`src/rtl/sync_pkg.sv`:
```
// Shared types and constants for the sync_filter_edge synchroniser slice.
package sync_pkg;

  localparam int SYNC_MIN_FLOPS   = 2;
  localparam int SYNC_MAX_FLOPS   = 4;
  localparam int GLITCH_CNT_W_DEF = 8;

  typedef enum logic [1:0] {
    EDGE_NONE,
    EDGE_RISE,
    EDGE_FALL
  } edge_e;

  function automatic int filt_cnt_w(input int filter_cycles);
    return $clog2(filter_cycles + 1);
  endfunction

endpackage

```
`src/rtl/sync_filter_ch.sv`:
```
// One channel: synchroniser chain, stability filter, edge pulses and, when
// SYNC_FILTER_GLITCH_CNT_EN is defined, a saturating glitch counter.
module sync_filter_ch
  import sync_pkg::*;
#(
  parameter int   NUM_FLOPS     = 2,
  parameter int   FILTER_CYCLES = 4,
  parameter int   GLITCH_CNT_W  = GLITCH_CNT_W_DEF,
  parameter logic RST_VAL       = 1'b0
) (
  input  logic                    clk,
  input  logic                    rst_n,
  input  logic                    async_i,
  input  logic                    bypass_i,
  input  logic                    glitch_clr_i,
  output logic                    sync_o,
  output logic                    rise_o,
  output logic                    fall_o,
  output logic [GLITCH_CNT_W-1:0] glitch_cnt_o
);

  localparam int              CNT_W    = filt_cnt_w(FILTER_CYCLES);
  localparam logic [CNT_W-1:0] CNT_LAST = CNT_W'(FILTER_CYCLES - 1);

  logic [NUM_FLOPS-1:0] chain_q;
  logic                 s;
  logic [CNT_W-1:0]     cnt_q, cnt_d;
  logic                 sync_q, sync_d;
  logic                 rise_q, fall_q;
  edge_e                edge_d;
  logic                 glitch_evt;

  // NOTE: the synchroniser chain is reset too, so no stale level can leak out after reset.
  always_ff @(posedge clk or negedge rst_n) begin
    if (!rst_n) chain_q <= {NUM_FLOPS{RST_VAL}};
    else        chain_q <= {chain_q[NUM_FLOPS-2:0], async_i};
  end

  assign s = chain_q[NUM_FLOPS-1];

  // NOTE: every output of this block gets a default first, otherwise a missed branch infers a latch.
  always_comb begin
    cnt_d      = '0;
    sync_d     = sync_q;
    edge_d     = EDGE_NONE;
    glitch_evt = 1'b0;
    if (s != sync_q) begin
      if (bypass_i || cnt_q == CNT_LAST) begin
        sync_d = s;
        edge_d = s ? EDGE_RISE : EDGE_FALL;
      end else begin
        cnt_d = cnt_q + CNT_W'(1);
      end
    end else begin
      // A run that collapsed back to the accepted level was a rejected glitch.
      glitch_evt = !bypass_i && (cnt_q != '0);
    end
  end

  // NOTE: sequential state uses non-blocking assignments so every flop samples pre-edge values.
  always_ff @(posedge clk or negedge rst_n) begin
    if (!rst_n) begin
      cnt_q  <= '0;
      sync_q <= RST_VAL;
      rise_q <= 1'b0;
      fall_q <= 1'b0;
    end else begin
      cnt_q  <= cnt_d;
      sync_q <= sync_d;
      rise_q <= (edge_d == EDGE_RISE);
      fall_q <= (edge_d == EDGE_FALL);
    end
  end

  assign sync_o = sync_q;
  assign rise_o = rise_q;
  assign fall_o = fall_q;

`ifdef SYNC_FILTER_GLITCH_CNT_EN
  logic [GLITCH_CNT_W-1:0] gcnt_q;

  always_ff @(posedge clk or negedge rst_n) begin
    if (!rst_n)                             gcnt_q <= '0;
    else if (glitch_clr_i)                  gcnt_q <= '0;
    else if (glitch_evt && gcnt_q != '1)    gcnt_q <= gcnt_q + GLITCH_CNT_W'(1);
  end

  assign glitch_cnt_o = gcnt_q;
`else
  logic unused_glitch;
  assign unused_glitch = glitch_evt ^ glitch_clr_i;
  assign glitch_cnt_o  = '0;
`endif

endmodule

```
`src/rtl/sync_filter_edge.sv`:
```
// Multi-channel synchroniser + glitch filter + edge detector.
// Optional per-channel glitch counters are enabled by SYNC_FILTER_GLITCH_CNT_EN.
module sync_filter_edge
  import sync_pkg::*;
#(
  parameter int               NUM_FLOPS     = 2,
  parameter int               WIDTH         = 4,
  parameter logic [WIDTH-1:0] RST_VAL       = '0,
  parameter int               FILTER_CYCLES = 4,
  parameter int               GLITCH_CNT_W  = GLITCH_CNT_W_DEF
) (
  input  logic                          clk,
  input  logic                          rst_n,
  input  logic [WIDTH-1:0]              async_in,
  input  logic [WIDTH-1:0]              filt_bypass,
  output logic [WIDTH-1:0]              sync_out,
  output logic [WIDTH-1:0]              rise_pulse,
  output logic [WIDTH-1:0]              fall_pulse,
  input  logic                          glitch_clr,
  output logic [WIDTH*GLITCH_CNT_W-1:0] glitch_cnt
);

  if (NUM_FLOPS < SYNC_MIN_FLOPS || NUM_FLOPS > SYNC_MAX_FLOPS) begin : g_bad_flops
    $error("sync_filter_edge: NUM_FLOPS must be in 2..4");
  end
  if (WIDTH < 1 || WIDTH > 32) begin : g_bad_width
    $error("sync_filter_edge: WIDTH must be in 1..32");
  end
  if (FILTER_CYCLES < 1 || FILTER_CYCLES > 255) begin : g_bad_filter
    $error("sync_filter_edge: FILTER_CYCLES must be in 1..255");
  end
  if (GLITCH_CNT_W < 1) begin : g_bad_gcnt
    $error("sync_filter_edge: GLITCH_CNT_W must be at least 1");
  end

  for (genvar i = 0; i < WIDTH; i++) begin : g_ch
    sync_filter_ch #(
      .NUM_FLOPS    (NUM_FLOPS),
      .FILTER_CYCLES(FILTER_CYCLES),
      .GLITCH_CNT_W (GLITCH_CNT_W),
      .RST_VAL      (RST_VAL[i])
    ) u_ch (
      .clk         (clk),
      .rst_n       (rst_n),
      .async_i     (async_in[i]),
      .bypass_i    (filt_bypass[i]),
      .glitch_clr_i(glitch_clr),
      .sync_o      (sync_out[i]),
      .rise_o      (rise_pulse[i]),
      .fall_o      (fall_pulse[i]),
      .glitch_cnt_o(glitch_cnt[i*GLITCH_CNT_W +: GLITCH_CNT_W])
    );
  end

endmodule
```
`config.mk`:
```
export PLATFORM = ihp-sg13g2
export DESIGN_NAME = sync_filter_edge
export DESIGN_NICKNAME = d
export VERILOG_FILES = /design/src/rtl/sync_pkg.sv /design/src/rtl/sync_filter_ch.sv /design/src/rtl/sync_filter_edge.sv
export SDC_FILE = /design/constraint.sdc
export NUM_CORES = 1
export LEC_CHECK = 0
export BUFFER_PORTS_ARGS = -buffer_cell sg13g2_buf_2
export CORE_MARGIN = 30
export CORE_UTILIZATION = 55
export CTS_BUF_LIST = sg13g2_buf_8
export DETAILED_ROUTE_END_ITERATION = 8
export GPL_TIMING_DRIVEN = 0
export PLACE_DENSITY = 0.89
export SETUP_SLACK_MARGIN = 0.4
export SYNTH_ARGS = -nofsm -noshare
export SYNTH_HDL_FRONTEND = slang
export SYNTH_SLANG_ARGS = --single-unit
```
`constraint.sdc`:
```
create_clock -name clk -period 1 [get_ports clk]
set_input_delay 0.15 -clock clk [delete_from_list [all_inputs] [get_ports clk]]
set_output_delay 0.15 -clock clk [all_outputs]
set_load 0.01 [all_outputs]
```
==> summary.md, run 1 <==
| Metric | Value |
|---|---|
| Min-Delay Path Depth | 1 |
| Max-fanout violation count | 0 |
| Row Count | 17 |
| Max-slew headroom | 0.965 |
| Antenna viol nets, final | 0 |
| Synthesized instance count | 129 |
| Int Power | between 2000 and 3000 uW |
| Max cap viols | 0 |
| Core ar. | 4290 sq um |
| Metal2 Use GR | 0.123 |
| # hold bufs at CTS | 0 |
| NetSw | 565 uW |
| Clock Skew | 4.61 ps |
| Fin crit share | 0.678 |
| DR WL/cell | 24.9 um |
| Finish-stage setup viols | 0 |
| CP Class | flop to output pin |
| Mapped Area | approximately 2500 sq um |
| Starting density of the core | 0.576 |
| DR vias/cell | 4.42 |
| H-tree levels | 3 |
| Clock insertion delay at the later pin of the skew report | 170 ps |
| Post-synth top area cell | dfrbpq_1 |
| Num tapcells | 0 |
| Clock Tree Buf Depth | 2 |
| Synth warnings | 1 |
| Comb power frac | 0.087 |
| Syn Area/Cell | 19.1 sq um |
| First-pass GRT wire length | between 7000 and 8000 um |
| Antenna fix cells | 0 |
| Crit. End Element | output pin |
| Num Clock Sinks | 32 |
| FMAX | 1480 MHz |
| Leak | roughly 0.075 uW |
| CTS buffer count | 9 |
| Fill cells | 161 |
| DRC Markers | 0 |
| Dpl cell area | 2920 sq um |
| DIE WIDTH | 127 um |
| GR peak layer | Metal2 |
| Initial antenna violation count | 0 |
| Layout cell share with drive strength beyond 1 | 0.316 |
| Final min period | approximately 680 ps |
| Synth top area cells | dfrbpq_1 (64%), buf_1 (13%), mux2_1 (2.9%), nand2b_1 (2.9%), a21oi_2 (2.4%) |
| Area of the multi-input gates | roughly 620 sq um |
| Min-Delay Path Class | input pin to flop |
| Worst Reg-to-Reg Cells | 3 |
| Final WL | around 5800 um |
| Slew Limit Fails | 0 |
| Critical path peak fanout | 4 |
| Switch share | 0.177 |
| Pwr/cell area | just over 900 nW/um^2 |
| TritonRoute pass-1 iters | 4 |
| Share of the synthesized area in the top cell type | 0.635 |
| Post-synth top cells | buf_1 (44), dfrbpq_1 (32), nand2b_1 (8), nor2_1 (8) |
| Iter 0 DRT Violations | 47 |
| Sequential power share | 0.576 |
| Synth unique cells | 14 |
| Fin nets | 237 |
| Gr ovfl total | 0 |
| Register Area | 1590 sq um |
| Die H | ~130 um |
| Pwr Total | 3200 uW |
| Commonest register cell after synthesis | dfrbpq_1 |
| Root Buffer | buf_8 |
| Worst slew pin tran | 88.9 ps |
| Routability cong. | 0.504 |
| Largest net degree at the start of global routing | 9 |
| Peak VDD IR | 8.23 mV |
| Metal4 Track Usage GR | 0.000575 |
| Worst Path Required | 850 ps |
| Post-route cell area | 3510 sq um |
| I/O pins | 55 |
| Crit path launch type | flop |
| Count of input and output buffers | 21 |
| GRT Overall Usage | 0.0448 |
| Worst hold slack | approximately 73 ps |
| Final Hold Fails | 0 |
| Detailed-placement wirelength estimate | 3880 um |
| Vias in the first global route | 982 |
| RSZ-0062 raised after global routing | yes |
| Status | finished, final reports clean |
| #FFs+latches synth | 32 |
| Top-count cell post-synth | buf_1 |
| Routing usage on Metal3 | 0.0630 |
| Area delta synth->final | 42.4% |
| Clock group share of total power | 0.337 |
| Seq/Total Area, Yosys | 0.635 |
| CTS tree | done |
| Die area | 16100 sq um |
| Routed vias | 1020 |
| Clock slew at reported path FFs | about 30 ps |
| CP Data Arrival Time | between 500 and 600 ps |
[cell type report]
cell class | instances | share of cell area
flip-flops and latches | 32 | 0.454
multi-input cells | 52 | 0.177
repair buffers | 55 | 0.140
plain buffers | 44 | 0.0909
tie cells | 32 | 0.0661
clock buffers | 9 | 0.0604
clock inverters | 7 | 0.0108
[placed cells by master, fill, tap and decap left out, drive strengths merged]
cell	instances
nand2b	8
tielo	32
buf	108
nor2	8
nand2	4
mux2	4
a21oi	4
xor2	4
nor2b	8
inv	7
nand3b	4
dfrbpq	32
and2	4
and3	4
[stage by stage]
| stage | TNS, ps | util | worst slack, ps | cells |
|---|---|---|---|---|
| 2_1_floorplan | 0 | - | 378 | 160 |
| 5_1_grt | 0 | 0.819 | 288 | 231 |
| 3_3_place_gp | 0 | 0.673 | 268 | 181 |
| 3_5_place_dp | -353 | 0.681 | -27.4 | 186 |
| 6_report | 0 | 0.819 | 322 | 231 |
| 4_1_cts | 0 | 0.787 | 335 | 222 |
[state kept, by name (all words and copies together) (netlist names)]
name,count
g_ch.u_ch.chain_q,8
g_ch.u_ch.cnt_q,12
g_ch.u_ch.fall_o,4
g_ch.u_ch.rise_o,4
g_ch.u_ch.sync_o,4
[power by group through the flow]
stage	combinational, uW	sequential [uW]	clock [uW]
finish	277	1840	1080
detailed placement	202	1840	0
floorplan	131	1830	0
global route	303	1850	1130
CTS	232	1840	1070
global placement	190	1840	0
[final timing paths]
kind	from	to	slack, ps
min reg2reg	g_ch[2].u_ch.chain_q[0]$_DFF_PN0_	g_ch[2].u_ch.chain_q[1]$_DFF_PN0_	190
max reg2reg	g_ch[1].u_ch.chain_q[1]$_DFF_PN0_	g_ch[1].u_ch.cnt_q[2]$_DFF_PN0_	320
max	g_ch[0].u_ch.sync_o$_DFFE_PN0P_	sync_out[0]	320
min	async_in[2]	g_ch[2].u_ch.chain_q[0]$_DFF_PN0_	70
max in group asynchronous	rst_n	g_ch[2].u_ch.cnt_q[0]$_DFF_PN0_	470
min in group asynchronous	rst_n	g_ch[1].u_ch.sync_o$_DFFE_PN0P_	270
[layer usage]
metal / wire length (um) / part of all wire / up-vias
Metal4: 155 / 0.027 / 0
Metal5: 0 / 0 / -
Metal2: 3500 / 0.61 / 443
Metal1: - / - / 561
Metal3: 2100 / 0.36 / 16
[kinds of logic (layout without fill, tap and decap cells)]
group                     after synthesis  count (layout)  share of synthesized area
and+or+nand+nor                        40              40                      0.156
other                                   1              32                    0.00294
muxes                                   4               4                     0.0294
xor gates and xnor gates                4               4                     0.0235
DFF                                    32              32                      0.635
buffers and inverters                  44             115                      0.129
AOI/OAI and AO/OA                       4               4                     0.0235
[repair_timing]
| action | in CTS | in global routing |
|---|---|---|
| setup buffers | 20 | 9 |
| gates resized for setup | 19 | 20 |
| endpoints found under the setup margin | 47 | 43 |
| hold endpoints to repair | 0 | 0 |
| pin swaps | 9 | 5 |
[critical path: stages (launching register included)]
cell and delay [ps]:
dfrbpq_2 200, buf_1 80, buf_2 90
(Power assumes the default switching activity.)
==> run 2: changes to the inputs <==
--- a/config.mk
+++ b/config.mk
@@ -7,11 +7,11 @@
 export LEC_CHECK = 0
 export BUFFER_PORTS_ARGS = -buffer_cell sg13g2_buf_2
 export CORE_MARGIN = 30
-export CORE_UTILIZATION = 55
+export CORE_UTILIZATION = 51
 export CTS_BUF_LIST = sg13g2_buf_8
 export DETAILED_ROUTE_END_ITERATION = 8
 export GPL_TIMING_DRIVEN = 0
-export PLACE_DENSITY = 0.89
+export PLACE_DENSITY = 0.83
 export SETUP_SLACK_MARGIN = 0.4
 export SYNTH_ARGS = -nofsm -noshare
 export SYNTH_HDL_FRONTEND = slang
==> constraint.sdc (replaced) <==
create_clock -name clk -period 0.8 [get_ports clk]
set_input_delay 0.12 -clock clk [delete_from_list [all_inputs] [get_ports clk]]
set_output_delay 0.12 -clock clk [all_outputs]
set_load 0.01 [all_outputs]
==> summary.md, run 2 (synthesis results as in run 1) <==
| Metric | Value |
|---|---|
| Status | finished, final reports clean (unchanged) |
| Max-fanout violation count | 0 (unchanged) |
| Slew Limit Fails | 0 (unchanged) |
| Clock slew at reported path FFs | 30 ps (about the same) |
| FMAX | 1390 MHz |
| Pwr Total | 3970 uW (was 3200 uW) |
| CP Data Arrival Time | 760 ps (was 530 ps) |
| Worst setup margin | 83.0 ps (was 322 ps) |
| GRT Overall Usage | 0.0445 (was 0.0448) |
| Count of input and output buffers | 21 (unchanged) |
| Layout cell share with drive strength beyond 1 | 0.359 (was 0.316) |
| Final min period | 717 ps |
| Final WL | 5710 um (was 5760 um) |
| Clock Skew | 2.78 ps (was 4.61 ps) |
| Finish-stage setup viols | 0 (unchanged) |
| Antenna fix cells | 0 (unchanged) |
| Die H | 130 um (was 127 um) |
| Pwr/cell area | 1090 nW/um^2 (was 910 nW/um^2) |
| CTS buffer count | 9 (unchanged) |
| CTS tree | done (unchanged) |
| Critical path peak fanout | 3 (was 4) |
| Clock insertion delay at the later pin of the skew report | 160 ps (was 170 ps) |
| Worst hold slack | 43.5 ps (was 73.5 ps) |
| First-pass GRT wire length | 7500 um (was 7450 um) |
| H-tree levels | 3 (unchanged) |
| Num tapcells | 0 (unchanged) |
| Peak VDD IR | 12.4 mV (was 8.23 mV) |
| Worst Path Required | 840 ps (was 850 ps) |
| Fin crit share | 0.896 |
| Gr ovfl total | 0 (unchanged) |
| Area delta synth->final | 47.6% (was 42.4%) |
| Clock Tree Buf Depth | 2 (unchanged) |
| Largest net degree at the start of global routing | 9 (unchanged) |
| Largest Register | g_ch.u_ch.cnt_q (unchanged) |
| Most frequent cells in the layout | buf_1 (70), tielo (32), buf_2 (29), dfrbpq_2 (18), dfrbpq_1 (14) (was buf_1 (69), tielo (32), buf_2 (26), dfrbpq_1 (17), dfrbpq_2 (15)) |
| Antenna viol nets, final | 0 (unchanged) |
| Area of the multi-input gates | 639 sq um (was 622 sq um) |
| Vias in the first global route | 1047 (was 982) |
| CP Class | flop to flop (was flop to output pin) |
| Routed vias | 1043 (was 1020) |
| Register Area | 1600 sq um (was 1590 sq um) |
| Max-slew headroom | 0.960 (was 0.965) |
| Root Buffer | buf_8 (unchanged) |
| Detailed-placement wirelength estimate | 3710 um (was 3880 um) |
| Top flop regs | g_ch.u_ch.cnt_q (12), g_ch.u_ch.chain_q (8) (unchanged) |
| Starting density of the core | 0.525 (was 0.576) |
| Commonest non-fill, non-tap cell in the layout | buf_1 (unchanged) |
| Core Util, Final | 0.775 (was 0.819) |
| Crit path launch type | flop (unchanged) |
| DR vias/cell | 4.46 (was 4.42) |
| DRC Markers | 0 (unchanged) |
| Fill cells | 193 (was 161) |
| Row Count | 18 (was 17) |
| Routability cong. | 0.523 (was 0.504) |
| DIE WIDTH | 130 um (was 127 um) |
| Core ar. | 4700 sq um (was 4290 sq um) |
| Fin nets | 242 (was 237) |
| Post-route cell area | 3640 sq um (was 3510 sq um) |
| Leak | 0.0967 uW (was 0.0750 uW) |
| Placement Setup Slack | -184 ps (was -27.4 ps) |
| Die area | 16800 sq um (was 16100 sq um) |
| Dpl cell area | 2930 sq um (was 2920 sq um) |
| I/O pins | 55 (unchanged) |
| Crit. End Element | flop (was output pin) |
| Num Clock Sinks | 32 (unchanged) |
| Iter 0 DRT Violations | 44 (was 47) |
| RSZ-0062 raised after global routing | yes (unchanged) |
| TritonRoute pass-1 iters | 4 (unchanged) |
| Final Hold Fails | 0 (unchanged) |
| Min-Delay Path Class | input pin to flop (unchanged) |
| Max reg flops | 12 (unchanged) |
| Max cap viols | 0 (unchanged) |
| Worst slew pin tran | 100 ps (was 88.9 ps) |
| Initial antenna violation count | 0 (unchanged) |
| DR WL/cell | 24.4 um (was 24.9 um) |
## run 2: cell types whose count changed in the layout (fill, tap and decap cells not counted), moves of 2 or more
cell,previous run,this run
nor2_1,3,0
dfrbpq_1,17,14
buf_16,0,2
buf_4,2,0
dfrbpq_2,15,18
nor2_2,5,8
buf_2,26,29
inv_1,7,5
## run 2: worst paths after layout
check                                                  start                                end  slack, ps  cells after the start
setup / recovery             g_ch[1].u_ch.cnt_q[2]$_DFF_PN0_    g_ch[1].u_ch.sync_o$_DFFE_PN0P_         80                      3
hold / removal                                   async_in[2]  g_ch[2].u_ch.chain_q[0]$_DFF_PN0_         40                      1
min in group asynchronous                              rst_n    g_ch[3].u_ch.cnt_q[1]$_DFF_PN0_        210                      2
hold reg to reg            g_ch[3].u_ch.chain_q[0]$_DFF_PN0_  g_ch[3].u_ch.chain_q[1]$_DFF_PN0_        190                      0
max in group asynchronous                              rst_n    g_ch[2].u_ch.cnt_q[0]$_DFF_PN0_        400                      4
setup reg to reg             g_ch[1].u_ch.cnt_q[2]$_DFF_PN0_    g_ch[1].u_ch.sync_o$_DFFE_PN0P_         80                      3
## run 2: through the flow
| stage | cells | setup TNS [ps] |
|---|---|---|
| 6_report | 234 | 0 |
| 3_3_place_gp | 181 | 0 |
| 4_1_cts | 226 | 0 |
| 5_1_grt | 234 | 0 |
| 3_5_place_dp | 186 | -2900 |
| 2_1_floorplan | 160 | 0 |
## run 2: timing repair
item / CTS / global route
gates resized for setup: 27 / 24
pin swaps: 11 / 6
hold buffers: 0 / 0
setup buffers: 26 / 8
setup endpoints to repair: 66 / 37
## run 2: routing by layer
layer   up-vias  global-route usage  wire (um)
Metal4        0             0.00854        324
Metal2      447               0.111       3220
Metal3       31              0.0650       2160
Metal1      565                   -          -
Metal5        -                   0          0
## run 2: cell type report
cell class,count,share of cell area
Sequential cell,32,0.439
Multi-Input combinational cell,52,0.175
Timing Repair Buffer,60,0.168
Buffer,44,0.0876
Tie cell,32,0.0637
Clock buffer,9,0.0583
Clock inverter,5,0.00747
## run 2: power by group
| group | switching (uW) | internal (uW) |
|---|---|---|
| Clock | 448 | 842 |
| Combinational | 184 | 197 |
| Sequential | 31.8 | 2270 |
| Total | 664 | 3310 |
## run 2: critical path: stages, from the launching register on
cell,delay [ps]
dfrbpq_2,190
nand3b_1,90
nor2b_2,140
mux2_1,180
==> run 3: changes to the inputs <==
--- a/config.mk
+++ b/config.mk
@@ -10,7 +10,6 @@
 export CORE_UTILIZATION = 51
 export CTS_BUF_LIST = sg13g2_buf_8
 export DETAILED_ROUTE_END_ITERATION = 8
-export GPL_TIMING_DRIVEN = 0
 export PLACE_DENSITY = 0.83
 export SETUP_SLACK_MARGIN = 0.4
 export SYNTH_ARGS = -nofsm -noshare
==> summary.md, run 3 (synthesis results as in run 1) <==
| Metric | Value |
|---|---|
| DR WL/cell | 26.5 um (was 24.4 um) |
| RSZ-0062 raised after global routing | yes (unchanged) |
| Largest Register | g_ch.u_ch.cnt_q (unchanged) |
| Count of input and output buffers | 21 (unchanged) |
| TritonRoute pass-1 iters | 4 (unchanged) |
| CP Data Arrival Time | 760 ps (about the same) |
| Final WL | 5000 um (was 5710 um) |
| Clock Tree Buf Depth | 2 (unchanged) |
| CTS tree | done (unchanged) |
| Fin nets | 197 (was 242) |
| Top flop regs | g_ch.u_ch.cnt_q (12), g_ch.u_ch.chain_q (8) (unchanged) |
| Most frequent cells in the layout | tielo (32), buf_1 (29), buf_2 (24), dfrbpq_2 (17), dfrbpq_1 (15) (was buf_1 (70), tielo (32), buf_2 (29), dfrbpq_2 (18), dfrbpq_1 (14)) |
| DIE WIDTH | 130 um (unchanged) |
| Clock slew at reported path FFs | 30 ps (about the same) |
| Critical path peak fanout | 2 (was 3) |
| Fin crit share | 0.892 (was 0.896) |
| Starting density of the core | 0.525 (unchanged) |
| Vias in the first global route | 910 (was 1047) |
| Worst Path Required | 840 ps (about the same) |
| GRT Overall Usage | 0.0384 (was 0.0445) |
| CP Class | flop to flop (unchanged) |
| Antenna viol nets, final | 0 (unchanged) |
| Placement Setup Slack | 122 ps (was -184 ps) |
| Row Count | 18 (unchanged) |
| # hold bufs at CTS | 0 (unchanged) |
| Worst slew pin tran | 111 ps (was 100 ps) |
| Detailed-placement wirelength estimate | 3370 um (was 3710 um) |
| Final min period | 713 ps (was 717 ps) |
| Initial antenna violation count | 0 (unchanged) |
| Pwr/cell area | 1200 nW/um^2 (was 1090 nW/um^2) |
| Root Buffer | buf_8 (unchanged) |
| I/O pins | 55 (unchanged) |
| Layout cell share with drive strength beyond 1 | 0.418 (was 0.359) |
| Routed vias | 870 (was 1043) |
| Max cap viols | 0 (unchanged) |
| Final Hold Fails | 0 (unchanged) |
| Worst setup margin | 86.6 ps (was 83.0 ps) |
| Clock Skew | 3.61 ps (was 2.78 ps) |
| Clock insertion delay at the later pin of the skew report | 170 ps (was 160 ps) |
| Max-slew headroom | 0.956 (was 0.960) |
| Die area | 16800 sq um (unchanged) |
| CTS buffer count | 9 (unchanged) |
| Leak | 0.115 uW (was 0.0967 uW) |
| Core ar. | 4700 sq um (unchanged) |
| Commonest non-fill, non-tap cell in the layout | tielo (was buf_1) |
| Post-route cell area | 3270 sq um (was 3640 sq um) |
| Largest net degree at the start of global routing | 9 (unchanged) |
| Dpl cell area | 2610 sq um (was 2930 sq um) |
| Finish-stage setup viols | 0 (unchanged) |
| Area delta synth->final | 32.6% (was 47.6%) |
| Max-fanout violation count | 0 (unchanged) |
| Peak VDD IR | 7.09 mV (was 12.4 mV) |
| Num Clock Sinks | 32 (unchanged) |
| Min-Delay Path Class | input pin to flop (unchanged) |
| Max reg flops | 12 (unchanged) |
| Antenna fix cells | 0 (unchanged) |
| DRC Markers | 0 (unchanged) |
| Num tapcells | 0 (unchanged) |
| DR vias/cell | 4.60 (was 4.46) |
| Core Util, Final | 0.696 (was 0.775) |
| Routability cong. | 0.517 (was 0.523) |
| Die H | 130 um (unchanged) |
| Setup TNS | 0 ps (unchanged) |
| Worst hold slack | 42.7 ps (was 43.5 ps) |
| Crit path launch type | flop (unchanged) |
| FMAX | 1400 MHz (was 1390 MHz) |
| Gr ovfl total | 0 (unchanged) |
| Status | finished, final reports clean (unchanged) |
| Iter 0 DRT Violations | 24 (was 44) |
| First-pass GRT wire length | 6420 um (was 7500 um) |
| Slew Limit Fails | 0 (unchanged) |
| H-tree levels | 3 (unchanged) |
| Crit. End Element | flop (unchanged) |
==> run 3: repair_timing <==
action / 4_1_cts / 5_1_grt
setup buffers: 24 / 9
endpoints found under the setup margin: 49 / 44
pin swaps: 11 / 7
resized for setup: 15 / 23
==> run 3: path summary, 6_finish.rpt <==
check	endpoint	start	depth (start not counted)	slack (ps)
setup / recovery	g_ch[1].u_ch.sync_o$_DFFE_PN0P_	g_ch[1].u_ch.cnt_q[2]$_DFF_PN0_	3	90
hold / removal	g_ch[0].u_ch.chain_q[0]$_DFF_PN0_	async_in[0]	1	40
setup reg to reg	g_ch[1].u_ch.sync_o$_DFFE_PN0P_	g_ch[1].u_ch.cnt_q[2]$_DFF_PN0_	3	90
hold reg to reg	g_ch[1].u_ch.chain_q[1]$_DFF_PN0_	g_ch[1].u_ch.chain_q[0]$_DFF_PN0_	0	190
max in group asynchronous	g_ch[0].u_ch.cnt_q[0]$_DFF_PN0_	rst_n	2	420
min in group asynchronous	g_ch[2].u_ch.sync_o$_DFFE_PN0P_	rst_n	1	200
==> run 3: critical path, stage by stage (launching register included) <==
cell,delay [ps]
dfrbpq_1,180
nand3b_1,80
nor2b_2,140
mux2_1,190
==> run 3: per-layer routing <==
layer | global-route usage | up-vias | wire length, um
Metal5 | 0 | - | 0
Metal3 | 0.0615 | 10 | 2010
Metal1 | - | 476 | -
Metal4 | 0 | 0 | 20
Metal2 | 0.0962 | 384 | 2970
==> run 3: final cells by class <==
class / count / area (sq um)
clock buffer: 9 / 212
clock inverter: 5 / 27.2
fill: 208 / 1430
multi-input combinational: 52 / 640
sequential: 32 / 1600
tie: 32 / 232
timing repair buffer: 59 / 561
==> run 3: power breakdown <==
group	total, uW	internal, uW	switching [uW]
registers	2300	2270	35.5
clock network	1280	842	442
logic	337	173	164
total	3920	3280	641
==> run 3: per-stage QoR <==
stage / power (uW) / std cells
after detailed placement: 2510 / 142
after CTS: 3870 / 180
final: 3920 / 189
after floorplan: 2460 / 160
after global routing: 4040 / 189
after global placement: 2500 / 142
